$ cat src/rtl/sec_to_mmss_pkg.sv
// Shared definitions for the seconds-to-mm:ss converter.
// Contents: FSM state encoding, the default seconds-per-minute divisor,
// the BCD radix and the width of one BCD digit.
package sec_to_mmss_pkg;

  typedef enum logic [1:0] {
    IDLE,
    DIV,
    SPLIT,
    DONE
  } state_t;

  localparam int SEC_PER_MIN = 60;
  localparam int BCD_BASE    = 10;
  localparam int DIGIT_W     = 4;

endpackage

$ cat src/rtl/sec_to_mmss_if.sv
// Bundle between the seconds timer / display side and the converter.
// Signals:
//   in        binary seconds count (timer -> converter)
//   min_tens  BCD tens of minutes
//   min_ones  BCD ones of minutes
//   sec_tens  BCD tens of seconds
//   sec_ones  BCD ones of seconds
//   busy      conversion in progress
//   update    one-cycle pulse when the digits take a new value
// Modports: master = timer/display side, slave = converter.
interface sec_to_mmss_if #(
  parameter int WIDTH = 10
);
  import sec_to_mmss_pkg::*;

  logic [WIDTH-1:0]   in;
  logic [DIGIT_W-1:0] min_tens;
  logic [DIGIT_W-1:0] min_ones;
  logic [DIGIT_W-1:0] sec_tens;
  logic [DIGIT_W-1:0] sec_ones;
  logic               busy;
  logic               update;

  modport master (
    output in,
    input  min_tens, min_ones, sec_tens, sec_ones, busy, update
  );

  modport slave (
    input  in,
    output min_tens, min_ones, sec_tens, sec_ones, busy, update
  );

endinterface

$ cat src/rtl/sec_to_mmss_bcd_split_step.sv
// One combinational step of binary-to-BCD splitting: if val >= 10,
// subtract 10 and flag that the tens digit should be bumped.
// Ports:
//   val       current remainder
//   val_next  remainder after this step (unchanged when val < 10)
//   bump      high when a ten was taken off
module sec_to_mmss_bcd_split_step #(
  parameter int W = 7
) (
  input  logic [W-1:0] val,
  output logic [W-1:0] val_next,
  output logic         bump
);
  import sec_to_mmss_pkg::*;

  // Compare in a width that can always hold the constant 10, so narrow
  // instances never see a truncated radix.
  localparam int CMP_W = (W > DIGIT_W) ? W : DIGIT_W;

  assign bump     = (CMP_W'(val) >= CMP_W'(BCD_BASE));
  assign val_next = bump ? (val - W'(BCD_BASE)) : val;

endmodule

$ cat src/rtl/sec_to_mmss.sv
// Converts a binary seconds count into four BCD digits mm:ss by
// iterative subtraction (no dividers). A new conversion starts whenever
// the input differs from the last captured value while idle; the digit
// outputs change together, once per completed conversion, with a
// one-cycle update pulse.
// Ports:
//   clk  system clock (rising edge)
//   rst  synchronous active-high reset
//   bus  sec_to_mmss_if.slave: in, min_tens, min_ones, sec_tens,
//        sec_ones, busy, update
module sec_to_mmss #(
  parameter int WIDTH       = 10,
  parameter int SEC_PER_MIN = 60
) (
  input  logic               clk,
  input  logic               rst,
  sec_to_mmss_if.slave       bus
);
  import sec_to_mmss_pkg::*;

  localparam int MINS_W = 7;
  // Wide enough to hold both rem and the divisor without truncation.
  localparam int CMP_W  = (WIDTH > MINS_W) ? WIDTH : MINS_W;

  state_t             state_q, state_d;
  logic [WIDTH-1:0]   cap_q;
  logic [WIDTH-1:0]   rem_q;
  logic [MINS_W-1:0]  mins_q;
  logic [DIGIT_W-1:0] mt_q;
  logic [DIGIT_W-1:0] st_q;
  logic [DIGIT_W-1:0] min_tens_q, min_ones_q, sec_tens_q, sec_ones_q;
  logic               busy_q;
  logic               update_q;

  logic               rem_ge_min;
  logic [MINS_W-1:0]  mins_step;
  logic [WIDTH-1:0]   rem_step;
  logic               bump_min;
  logic               bump_sec;

  assign rem_ge_min = (CMP_W'(rem_q) >= CMP_W'(SEC_PER_MIN));

  sec_to_mmss_bcd_split_step #(.W(MINS_W)) u_split_min (
    .val      (mins_q),
    .val_next (mins_step),
    .bump     (bump_min)
  );

  sec_to_mmss_bcd_split_step #(.W(WIDTH)) u_split_sec (
    .val      (rem_q),
    .val_next (rem_step),
    .bump     (bump_sec)
  );

  always_comb begin
    state_d = state_q;
    case (state_q)
      IDLE:    if (bus.in != cap_q) state_d = DIV;
      DIV:     if (!rem_ge_min) state_d = SPLIT;
      SPLIT:   if (!bump_min && !bump_sec) state_d = DONE;
      DONE:    state_d = IDLE;
      default: state_d = IDLE;
    endcase
  end

  always_ff @(posedge clk) begin
    if (rst) begin
      state_q    <= IDLE;
      cap_q      <= '0;
      rem_q      <= '0;
      mins_q     <= '0;
      mt_q       <= '0;
      st_q       <= '0;
      min_tens_q <= '0;
      min_ones_q <= '0;
      sec_tens_q <= '0;
      sec_ones_q <= '0;
      busy_q     <= 1'b0;
      update_q   <= 1'b0;
    end else begin
      state_q  <= state_d;
      update_q <= 1'b0;
      case (state_q)
        // Input is only looked at here, so changes during a conversion
        // are picked up on the next pass through IDLE.
        IDLE: begin
          if (bus.in != cap_q) begin
            cap_q  <= bus.in;
            rem_q  <= bus.in;
            mins_q <= '0;
            mt_q   <= '0;
            st_q   <= '0;
            busy_q <= 1'b1;
          end
        end
        DIV: begin
          if (rem_ge_min) begin
            rem_q  <= rem_q - WIDTH'(SEC_PER_MIN);
            mins_q <= mins_q + MINS_W'(1);
          end
        end
        // Minutes and seconds split into tens/ones concurrently.
        SPLIT: begin
          if (bump_min) begin
            mins_q <= mins_step;
            mt_q   <= mt_q + DIGIT_W'(1);
          end
          if (bump_sec) begin
            rem_q <= rem_step;
            st_q  <= st_q + DIGIT_W'(1);
          end
        end
        // All four digits land on the same edge.
        DONE: begin
          min_tens_q <= mt_q;
          min_ones_q <= DIGIT_W'(mins_q);
          sec_tens_q <= st_q;
          sec_ones_q <= DIGIT_W'(rem_q);
          update_q   <= 1'b1;
          busy_q     <= 1'b0;
        end
        default: ;
      endcase
    end
  end

  assign bus.min_tens = min_tens_q;
  assign bus.min_ones = min_ones_q;
  assign bus.sec_tens = sec_tens_q;
  assign bus.sec_ones = sec_ones_q;
  assign bus.busy     = busy_q;
  assign bus.update   = update_q;

endmodule

$ cat src/flat_wrapper.sv
// flat-port wrapper written by rule: the top's interface ports become plain ports
module sec_to_mmss_flat import sec_to_mmss_pkg::*;
#(
  parameter int WIDTH       = 10,
  parameter int SEC_PER_MIN = 60
)
  (clk, rst, bus_in, bus_min_tens, bus_min_ones, bus_sec_tens, bus_sec_ones, bus_busy, bus_update);
  sec_to_mmss_if #(.WIDTH(WIDTH)) bus_i ();
  input  logic clk;
  input  logic rst;
  input wire logic [$bits(bus_i.in)-1:0] bus_in;
  output wire logic [$bits(bus_i.min_tens)-1:0] bus_min_tens;
  output wire logic [$bits(bus_i.min_ones)-1:0] bus_min_ones;
  output wire logic [$bits(bus_i.sec_tens)-1:0] bus_sec_tens;
  output wire logic [$bits(bus_i.sec_ones)-1:0] bus_sec_ones;
  output wire logic [$bits(bus_i.busy)-1:0] bus_busy;
  output wire logic [$bits(bus_i.update)-1:0] bus_update;
  assign bus_i.in = bus_in;
  assign bus_min_tens = bus_i.min_tens;
  assign bus_min_ones = bus_i.min_ones;
  assign bus_sec_tens = bus_i.sec_tens;
  assign bus_sec_ones = bus_i.sec_ones;
  assign bus_busy = bus_i.busy;
  assign bus_update = bus_i.update;
  sec_to_mmss #(.WIDTH(WIDTH), .SEC_PER_MIN(SEC_PER_MIN)) u_core (.clk(clk), .rst(rst), .bus(bus_i));
endmodule
$ cat config.mk
export PLATFORM = asap7
export DESIGN_NAME = sec_to_mmss_flat
export DESIGN_NICKNAME = d
export VERILOG_FILES = /design/src/rtl/sec_to_mmss_pkg.sv /design/src/rtl/sec_to_mmss_if.sv /design/src/rtl/sec_to_mmss_bcd_split_step.sv /design/src/rtl/sec_to_mmss.sv /design/src/flat_wrapper.sv
export SDC_FILE = /design/constraint.sdc
export NUM_CORES = 1
export LEC_CHECK = 0
export BUFFER_PORTS_ARGS = -buffer_cell BUFx2_ASAP7_75t_R
export CORE_MARGIN = 2.5
export CORE_UTILIZATION = 65
export CORNER = TC
export DETAILED_ROUTE_END_ITERATION = 10
export MAX_ROUTING_LAYER = M5
export PLACE_DENSITY = 0.95
export SKIP_LAST_GASP = 1
export SLEW_MARGIN = 20
export SYNTH_ARGS = -nofsm -noshare
export SYNTH_HDL_FRONTEND = slang
export SYNTH_SLANG_ARGS = --single-unit
$ cat constraint.sdc
# times in ps, capacitances in fF
create_clock -name clk -period 540 [get_ports clk]
set_input_delay 54 -clock clk [delete_from_list [all_inputs] [get_ports clk]]
set_output_delay 54 -clock clk [all_outputs]
set_load 3 [all_outputs]
==> flow_metrics.py, run 1 <==
metrics = {
    "finish": {
        "final_nets": 384,
        "seqCellArea_um2": 16.0,
        "post-route-util": 0.702,
        "multi_input_area_um2": 28.3,
        "fin_cells": 435,
        "num-fill-cells": 373,
        "drive_above_1_share": 0.306,
        "design_area_um2": 50.8,
        "area_delta_synth_final_pct": 3.57,
        "diodes": 0,
    },
    "sta": {
        "setup_violations": 0,
        "rsz0062_at_grt": "false",
        "timing.final.max_slew_violations": 0,
        "min_period_ps": 362,
        "tightest_slew_ps": 185,
        "hold_violations": 0,
        "fmax_mhz": 2760,
        "fin_crit_sh": 0.671,
        "relSlewSlack": 0.422,
        "worst_clock_skew_ps": 6.07,
        "whs_ps": 18.0,
        "fin_tns_setup_ps": 0,
    },
    "global_routing": {
        "grt_max_degree": 24,
        "first_global_vias": 3128,
        "grt_util_all_layers": 0.0718,
        "grt_pass1_wl_um": 1440,
        "gr-total-overflow": 0,
    },
    "run_status": {
        "status": "finished, final reports clean",
    },
    "clocking": {
        "hold_buffers": 0,
        "cts_setup_buffers": 0,
        "cts-root-buf": "BUFx2",
        "cts.sinks": 55,
        "clk_pin_slew_ps": 48,
        "cts_resized": 0,
        "cts_tree": "built",
        "cts_buffers": 5,
        "htreeDepth": 2,
        "clock_path_buffers": 2,
        "clk_latency_ps": 59,
    },
    "synth": {
        "synth.most_common_cell": "DFFHQNx1",
        "synth-main-ff-cell": "DFFHQNx1",
        "synth_fp_nets": 382,
        "synth.distinct_cells": 36,
        "syn_inst": 370,
        "synth.avg_cell_area_um2": 0.133,
        "synth_top_area_frac": 0.327,
        "synth_top_cell_by_area": "DFFHQNx1",
        "ys_warn_count": 1,
        "synth_seq_cells": 55,
        "async_reset_ff_frac": 0,
        "seq_area_frac_synth": 0.327,
        "ys_top_cells_by_count": "55 x DFFHQNx1, 34 x INVx1, 25 x BUFx2",
        "synth_area_leaders": "DFFHQNx1 33%, OA211x2 5.5%, OAI22x1 5.4%",
        "synthesis.area_um2": 49.0,
    },
    "detailed_routing": {
        "post_drt_wl_per_cell_um": 2.03,
        "ant_nets": 0,
        "drcViolationCount": 0,
        "dr.pass1.iters": 4,
        "first_iter_violations": 82,
        "avgViaCountPerCell": 7.81,
        "routed_wirelength_um": 882,
        "vias": 3399,
    },
    "power_and_ir_drop": {
        "powerDensity_nw_per_um2": 11000,
        "ir_drop_mv": 3.23,
        "power.leakage_uw": 0.0406,
    },
    "place": {
        "port_buffers": 29,
        "hpwl_um": 651,
        "dp_cells": 427,
        "place_area_um2": 50.0,
        "gp_congestion": 0.637,
    },
    "worst_setup_path": {
        "worstSetupPathType": "flop to flop",
        "cp-start-kind": "flop",
        "critPathMaxFanout": 14,
        "end_kind": "flop",
        "critical_path_arrival_ps": 409,
        "cp.required_ps": 587,
    },
    "min_path": {
        "hp-class": "input pin to flop",
    },
    "floorplan": {
        "core-area_um2": 72.3,
        "num_rows": 31,
        "io_pins": 30,
        "die_area_um2": 187,
        "die_h_um": 13.7,
        "initial_utilization": 0.678,
        "die_x_um": 13.7,
    },
    "flow_run": {
        "drv_cap": 0,
    },
}
-- placed cells by master (no fill, tap or decap), drive strengths merged, types with 16 or more instances in the layout --
cell type,synthesis,routed
BUF,36,38
AO21,16,16
NAND2,21,21
AND3,23,23
AOI21,19,19
INV,35,36
OA211,23,23
DFFHQN,55,55
OAI22,18,18
XOR2,16,16
-- power by group --
group / internal (uW) / leakage [uW] / switching, uW
registers: 167 / 0.0123 / 51.0
logic: 142 / 0.0275 / 143
clock network: 21.4 / 0.000861 / 37.0
total: 330 / 0.0406 / 231
-- sequential cells by signal, indices dropped and copies added (netlist names) --
name,count
u_core.bus.min_ones,4
u_core.bus.min_tens,4
u_core.mins_q,7
u_core.cap_q,10
u_core.st_q,4
u_core.bus.update,1
u_core.bus.sec_tens,4
u_core.bus.sec_ones,4
u_core.rem_q,10
u_core.mt_q,4
u_core.state_q,2
u_core.bus.busy,1
-- path summary, 6_finish.rpt --
check	from	to	slack, ps	cells past startpoint
max	u_core.state_q[1]$_SDFFE_PP0P_	u_core.mins_q[5]$_SDFFE_PP0P_	178	5
min	bus_in[0]	u_core.rem_q[0]$_SDFFE_PP0P_	18	3
max reg2reg	u_core.state_q[1]$_SDFFE_PP0P_	u_core.mins_q[5]$_SDFFE_PP0P_	178	5
min reg2reg	u_core.bus.sec_ones[0]$_SDFFE_PP0P_	u_core.bus.sec_ones[0]$_SDFFE_PP0P_	52	1
-- cell families after synthesis --
kind of cell | after synthesis | share of synthesized area
AOI/OAI and AO/OA | 120 | 0.315
and+or+nand+nor | 103 | 0.195
DFF | 55 | 0.327
buffers and inverters | 71 | 0.0951
xor gates and xnor gates | 21 | 0.0687
-- critical path: stages, from the launching register on --
cell	delay, ps
DFFHQNx1	98
INVx1	76
AND2x2	60
AO32x1	53
OA31x2	39
OA21x2	21
-- layout make-up --
cell class	count	share of cell area
Multi-Input combinational cell	244	0.558
Sequential cell	55	0.316
Timing Repair Buffer	31	0.0451
Tap cell	62	0.0356
Inverter	35	0.0307
Clock buffer	7	0.0135
Clock inverter	1	0.00144
-- stage by stage --
step                setup slack, ps  power, uW
finish                          178        561
global route                    166        580
CTS                             183        559
detailed placement              188        505
global placement                196        499
floorplan                       270        498
-- layer usage --
| layer | up-vias | global-route usage | routed length, um |
|---|---|---|---|
| M2 | 1825 | 0.122 | 332 |
| M4 | 18 | 0.0202 | 99 |
| M6 | 0 | - | 0 |
| M5 | 0 | 0.00819 | 11 |
| M3 | 227 | 0.115 | 440 |
| M1 | 1329 | - | - |
| M7 | - | - | 0 |
Power figures use the tool's default switching activity.
==> inputs of run 2 (changes only) <==
--- a/config.mk
+++ b/config.mk
@@ -7,11 +7,11 @@
 export LEC_CHECK = 0
 export BUFFER_PORTS_ARGS = -buffer_cell BUFx2_ASAP7_75t_R
 export CORE_MARGIN = 2.5
-export CORE_UTILIZATION = 65
+export CORE_UTILIZATION = 60
 export CORNER = TC
 export DETAILED_ROUTE_END_ITERATION = 10
 export MAX_ROUTING_LAYER = M5
-export PLACE_DENSITY = 0.95
+export PLACE_DENSITY = 0.92
 export SKIP_LAST_GASP = 1
 export SLEW_MARGIN = 20
 export SYNTH_ARGS = -nofsm -noshare
==> constraint.sdc (replaced) <==
# times in ps, capacitances in fF
create_clock -name clk -period 360 [get_ports clk]
set_input_delay 36 -clock clk [delete_from_list [all_inputs] [get_ports clk]]
set_output_delay 36 -clock clk [all_outputs]
set_load 3 [all_outputs]
==> flow_metrics.py, run 2 (synthesis results as in run 1) <==
metrics = {
    "floorplan": {
        "die_area_um2": 197,
        "io_pins": 30,
        "initial_utilization": 0.633,
        "die_x_um": 14.0,
        "die_h_um": 14.0,
        "num_rows": 32,
        "core-area_um2": 77.4,
    },
    "clocking": {
        "cts_resized": 0,
        "clk_latency_ps": 60,
        "cts.sinks": 55,
        "clk_pin_slew_ps": 50,
        "htreeDepth": 2,
        "clock_path_buffers": 2,
        "cts_setup_buffers": 0,
        "cts_tree": "built",
        "cts-root-buf": "BUFx2",
        "cts_buffers": 5,
    },
    "worst_setup_path": {
        "worstSetupPathType": "flop to flop",
        "cp.required_ps": 420,
        "worstSetupStartpoint": "u_core.state_q[1]$_SDFFE_PP0P_",
        "cp-start-kind": "flop",
        "critical_path_arrival_ps": 386,
        "end_kind": "flop",
        "critPathMaxFanout": 20,
        "worst_r2r_startpoint": "u_core.state_q[1]$_SDFFE_PP0P_",
    },
    "global_routing": {
        "grt_max_degree": 24,
        "gr-total-overflow": 0,
        "grt_util_all_layers": 0.0721,
        "first_global_vias": 3184,
        "grt_pass1_wl_um": 1480,
    },
    "finish": {
        "design_area_um2": 52.1,
        "diodes": 0,
        "area_delta_synth_final_pct": 6.18,
        "final_common_cell": "DFFHQNx1",
        "largestRegisters": "u_core.cap_q x10, u_core.rem_q x10, u_core.mins_q x7",
        "drive_above_1_share": 0.326,
        "mostFrequentLayoutCells": "55 x DFFHQNx1, 35 x BUFx2, 34 x INVx1",
        "final_nets": 395,
    },
    "sta": {
        "whs_ps": 5.49,
        "setup_violations": 0,
        "fin_crit_sh": 0.906,
        "relSlewSlack": 0.433,
        "hold_violations": 0,
        "fmax_mhz": 3070,
        "worst_clock_skew_ps": 7.35,
        "fin_tns_setup_ps": 0,
        "rsz0062_at_grt": "false",
        "timing.final.max_slew_violations": 0,
        "tightest_slew_ps": 181,
        "min_period_ps": 326,
    },
    "min_path": {
        "hp-class": "input pin to flop",
        "min_from": "bus_in[6]",
    },
    "detailed_routing": {
        "drcViolationCount": 0,
        "routed_wirelength_um": 903,
        "avgViaCountPerCell": 7.71,
        "ant_nets": 0,
        "dr.pass1.iters": 4,
        "vias": 3456,
        "first_iter_violations": 71,
        "post_drt_wl_per_cell_um": 2.02,
    },
    "flow_run": {
        "drv_cap": 0,
    },
    "power_and_ir_drop": {
        "seq_power_share": 0.353,
        "power.share.clock": 0.125,
        "switchingPower_uw": 351,
        "internal-power_uw": 524,
        "power_frac_comb": 0.522,
        "power.leakage_uw": 0.0427,
        "powerDensity_nw_per_um2": 16800,
        "ir_drop_mv": 6.66,
        "p_sw_frac": 0.401,
    },
    "run_status": {
        "status": "finished, final reports clean",
    },
    "place": {
        "port_buffers": 29,
        "hpwl_um": 678,
        "place_area_um2": 51.0,
        "gp_congestion": 0.625,
    },
}
==> run 2: timing repair <==
| item | 4_1_cts | 5_1_grt |
|---|---|---|
| endpoints found under the setup margin | 0 | 0 |
| hold endpoints to repair | 2 | 0 |
| hold buffers | 1 | 0 |
==> run 2: power groups by stage <==
stage          sequential [uW]  combinational, uW  clock (uW)
2_1_floorplan              286                462           0
5_1_grt                    312                477         115
4_1_cts                    308                454         109
3_3_place_gp               316                445           0
6_report                   309                457         109
3_5_place_dp               317                452           0
==> run 2: routing by layer <==
metal | global-route usage | vias up | share of wire | wire length (um)
M4 | 0.0189 | 18 | 0.12 | 108
M5 | 0.00735 | 0 | 0.0089 | 8
M6 | - | 0 | 0 | 0
M3 | 0.116 | 229 | 0.50 | 449
M1 | - | 1351 | - | -
M2 | 0.124 | 1858 | 0.37 | 337
M7 | - | - | 0 | 0
==> run 2: final timing paths <==
check / cells past startpoint / slack, ps / to
min reg2reg: 1 / 52 / u_core.bus.min_tens[3]$_SDFFE_PP0P_
max: 7 / 34 / u_core.rem_q[9]$_SDFFE_PP0P_
max reg2reg: 7 / 34 / u_core.rem_q[9]$_SDFFE_PP0P_
min: 2 / 5 / u_core.cap_q[6]$_SDFFE_PP0P_
==> run 2: layout make-up <==
| cell class | count | area, um^2 |
|---|---|---|
| clock buffer | 8 | 1.04 |
| timing repair buffer | 42 | 3.24 |
| inverter | 35 | 1.56 |
| multi-input combinational | 244 | 28.3 |
| fill | 387 | 25.4 |
| tap | 64 | 1.87 |
| sequential | 55 | 16.0 |
==> run 2: metrics by stage <==
step                      worst slack [ps]  total power (uW)  std cells   util
after floorplan                       89.8               747        370      -
after detailed placement              43.0               769        439  0.658
final                                 33.8               875        448  0.672
after CTS                             37.5               871        448  0.672
after global routing                  17.9               903        448  0.672
after global placement                51.0               761        439  0.658
==> run 2: critical path, cell delays in order (launching register included) <==
cell and delay (ps):
DFFHQNx1 63, BUFx3 41, INVx1 38, BUFx3 37
NAND2x1 49, AOI211x1 25, OR4x1 40, OA211x2 32
==> inputs of run 3 (changes only) <==
--- a/config.mk
+++ b/config.mk
@@ -5,15 +5,17 @@
 export SDC_FILE = /design/constraint.sdc
 export NUM_CORES = 1
 export LEC_CHECK = 0
-export BUFFER_PORTS_ARGS = -buffer_cell BUFx2_ASAP7_75t_R
 export CORE_MARGIN = 2.5
-export CORE_UTILIZATION = 60
+export CORE_UTILIZATION = 63
 export CORNER = TC
 export DETAILED_ROUTE_END_ITERATION = 10
+export DONT_BUFFER_PORTS = 1
 export MAX_ROUTING_LAYER = M5
-export PLACE_DENSITY = 0.92
+export PLACE_DENSITY = 0.91
 export SKIP_LAST_GASP = 1
 export SLEW_MARGIN = 20
 export SYNTH_ARGS = -nofsm -noshare
 export SYNTH_HDL_FRONTEND = slang
+export SYNTH_HIERARCHICAL = 1
+export SYNTH_MINIMUM_KEEP_SIZE = 0
 export SYNTH_SLANG_ARGS = --single-unit
==> flow_metrics.py, run 3 <==
metrics = {
    "sta": {
        "relSlewSlack": 0.495,
        "worst_clock_skew_ps": 7.16,
        "fmax_mhz": 2840,
        "tightest_slew_ps": 162,
        "rsz0062_at_grt": "true",
        "timing.final.max_slew_violations": 0,
        "hold_violations": 0,
        "whs_ps": 2.99,
        "min_period_ps": 352,
        "setup_violations": 0,
        "fin_crit_sh": 0.978,
        "fin_tns_setup_ps": 0,
    },
    "finish": {
        "seqCellArea_um2": 16.0,
        "final_nets": 461,
        "area_delta_synth_final_pct": 8.52,
        "num-fill-cells": 328,
        "post-route-util": 0.722,
        "largestRegisters": "u_core/cap_q x10, u_core/rem_q x10, u_core/mins_q x7",
        "diodes": 0,
        "multi_input_area_um2": 29.9,
        "mostFrequentLayoutCells": "59 x INVx1, 55 x DFFHQNx1, 39 x OA211x2",
        "final_common_cell": "INVx1",
        "drive_above_1_share": 0.391,
    },
    "floorplan": {
        "die_area_um2": 197,
        "io_pins": 30,
        "die_x_um": 14.0,
        "initial_utilization": 0.665,
        "core-area_um2": 77.4,
        "die_h_um": 14.0,
        "num_rows": 32,
    },
    "clocking": {
        "cts.sinks": 55,
        "cts_buffers": 5,
        "htreeDepth": 2,
        "clk_latency_ps": 62,
        "clk_pin_slew_ps": 54,
        "clock_path_buffers": 2,
        "cts_tree": "built",
        "cts-root-buf": "BUFx2",
    },
    "power_and_ir_drop": {
        "power.leakage_uw": 0.0490,
        "powerDensity_nw_per_um2": 16400,
        "power_uw": 917,
        "ir_drop_mv": 4.68,
    },
    "global_routing": {
        "first_global_vias": 3428,
        "gr-max-usage-layer": "M2",
        "globalRoutem3Util": 0.126,
        "gr-total-overflow": 0,
        "grt_max_degree": 28,
        "grt_util_all_layers": 0.0806,
        "grt_pass1_wl_um": 1660,
        "grt_use_m4": 0.0152,
        "grt_use_m2": 0.142,
    },
    "detailed_routing": {
        "dr.pass1.iters": 4,
        "post_drt_wl_per_cell_um": 2.05,
        "ant_nets": 0,
        "avgViaCountPerCell": 7.64,
        "routed_wirelength_um": 1050,
        "vias": 3925,
        "drcViolationCount": 0,
        "first_iter_violations": 133,
    },
    "synth": {
        "synth_fp_nets": 433,
        "synth_top_cell_by_area": "DFFHQNx1",
        "synth_seq_cells": 55,
        "synth.most_common_cell": "INVx1",
        "seq_area_frac_synth": 0.311,
        "synth.distinct_cells": 38,
        "synthesis.area_um2": 51.5,
        "synth_top_area_frac": 0.311,
        "synth.avg_cell_area_um2": 0.122,
        "async_reset_ff_frac": 0,
        "ys_top_cells_by_count": "64 x INVx1, 55 x DFFHQNx1, 39 x OA211x2",
        "syn_inst": 421,
        "synth-main-ff-cell": "DFFHQNx1",
        "ys_warn_count": 35,
        "synth_area_leaders": "DFFHQNx1 31%, OA211x2 8.8%, NAND2x1 6.1%",
    },
    "worst_setup_path": {
        "cp.required_ps": 405,
        "worstSetupPathType": "flop to flop",
        "critPathMaxFanout": 8,
        "critical-path-max-stage-delay_ps": 74,
        "critical_path_arrival_ps": 397,
        "r2r_slack_ps": 8,
        "end_kind": "flop",
        "cp_cell_sequence": "INVx1, OR3x1, AO21x1, INVx1, OR3x1, AND5x2, NOR2x2, AOI221x1",
        "crit_slowest_cell": "DFFHQNx1",
        "cp-start-kind": "flop",
    },
    "min_path": {
        "hp-class": "input pin to flop",
    },
    "place": {
        "port_buffers": 0,
        "gp_congestion": 0.639,
        "hpwl_um": 740,
    },
    "run_status": {
        "status": "finished, final reports clean",
    },
    "flow_run": {
        "drv_cap": 0,
    },
}
[run 3: changes by cell type after synthesis, moves of 9 or more]
cell / change
AOI21x1: -14
INVx1: +30
OA211x2: +16
OR3x1: +9
NAND2x1: +15
AND3x1: -10
OAI22x1: -18
OA21x2: +14
[run 3: cell type report]
cell class                 instances  share of cell area
tap                               64              0.0334
clock inverter                     2             0.00756
sequential                        55               0.287
multi-input combinational        270               0.534
clock buffer                       6              0.0102
inverter                          64              0.0514
timing repair buffer              53              0.0762
[run 3: path summary, 6_finish.rpt]
kind	endpoint	start	cells after the start
worst min-delay path	u_core/mins_q[4]$_SDFFE_PP0P_	rst	2
worst max-delay path	u_core/mins_q[6]$_SDFFE_PP0P_	u_core/mins_q[4]$_SDFFE_PP0P_	8
worst max register to register	u_core/mins_q[6]$_SDFFE_PP0P_	u_core/mins_q[4]$_SDFFE_PP0P_	8
worst min register to register	u_core/mt_q[3]$_SDFFE_PP0P_	u_core/mt_q[3]$_SDFFE_PP0P_	1
[run 3: repair_timing]
| item | 4_1_cts | 5_1_grt |
|---|---|---|
| setup buffers | 0 | 9 |
| setup endpoints to repair | 0 | 12 |
| endpoints found under the hold margin | 22 | 2 |
| resized for setup | 0 | 1 |
| hold buffers | 21 | 4 |
[run 3: layer usage]
metal / wire length (um) / share of wire
M2: 381 / 0.36
M3: 509 / 0.48
M4: 134 / 0.13
M5: 26 / 0.025
M6: 0 / 0
M7: 0 / 0
[run 3: kinds of logic (layout without fill, tap and decap cells)]
kind of cell / count (synthesis) / count (layout) / share of synthesized area
and+or+nand+nor: 127 / 127 / 0.236
AOI/OAI and AO/OA: 126 / 126 / 0.290
buffers and inverters: 96 / 125 / 0.109
DFF: 55 / 55 / 0.311
xor gates and xnor gates: 17 / 17 / 0.0529
[run 3: critical path: cells and delay by family, from the launching register on]
family                 cells  cell delay, ps
AND/OR/NAND/NOR            4             175
AO/OA/AOI/OAI              2              48
buffers and inverters      2              36
flip-flops                 1              74
[run 3: where the power goes]
part	internal [uW]	leakage (uW)	total, uW	switching (uW)
logic	263	0.0358	537	273
clock network	30.2	0.000918	93.6	63.3
registers	253	0.0123	287	34.5
total	546	0.0490	917	371
[run 3: per-stage QoR]
step | cell area [um^2] | cells | setup WS [ps]
floorplan | 51.6 | 421 | 5.73
global placement | 52.3 | 472 | 13.6
detailed placement | 52.3 | 472 | 10.7
CTS | 54.8 | 501 | 3.68
global route | 55.9 | 514 | -2.58
finish | 55.9 | 514 | 7.91
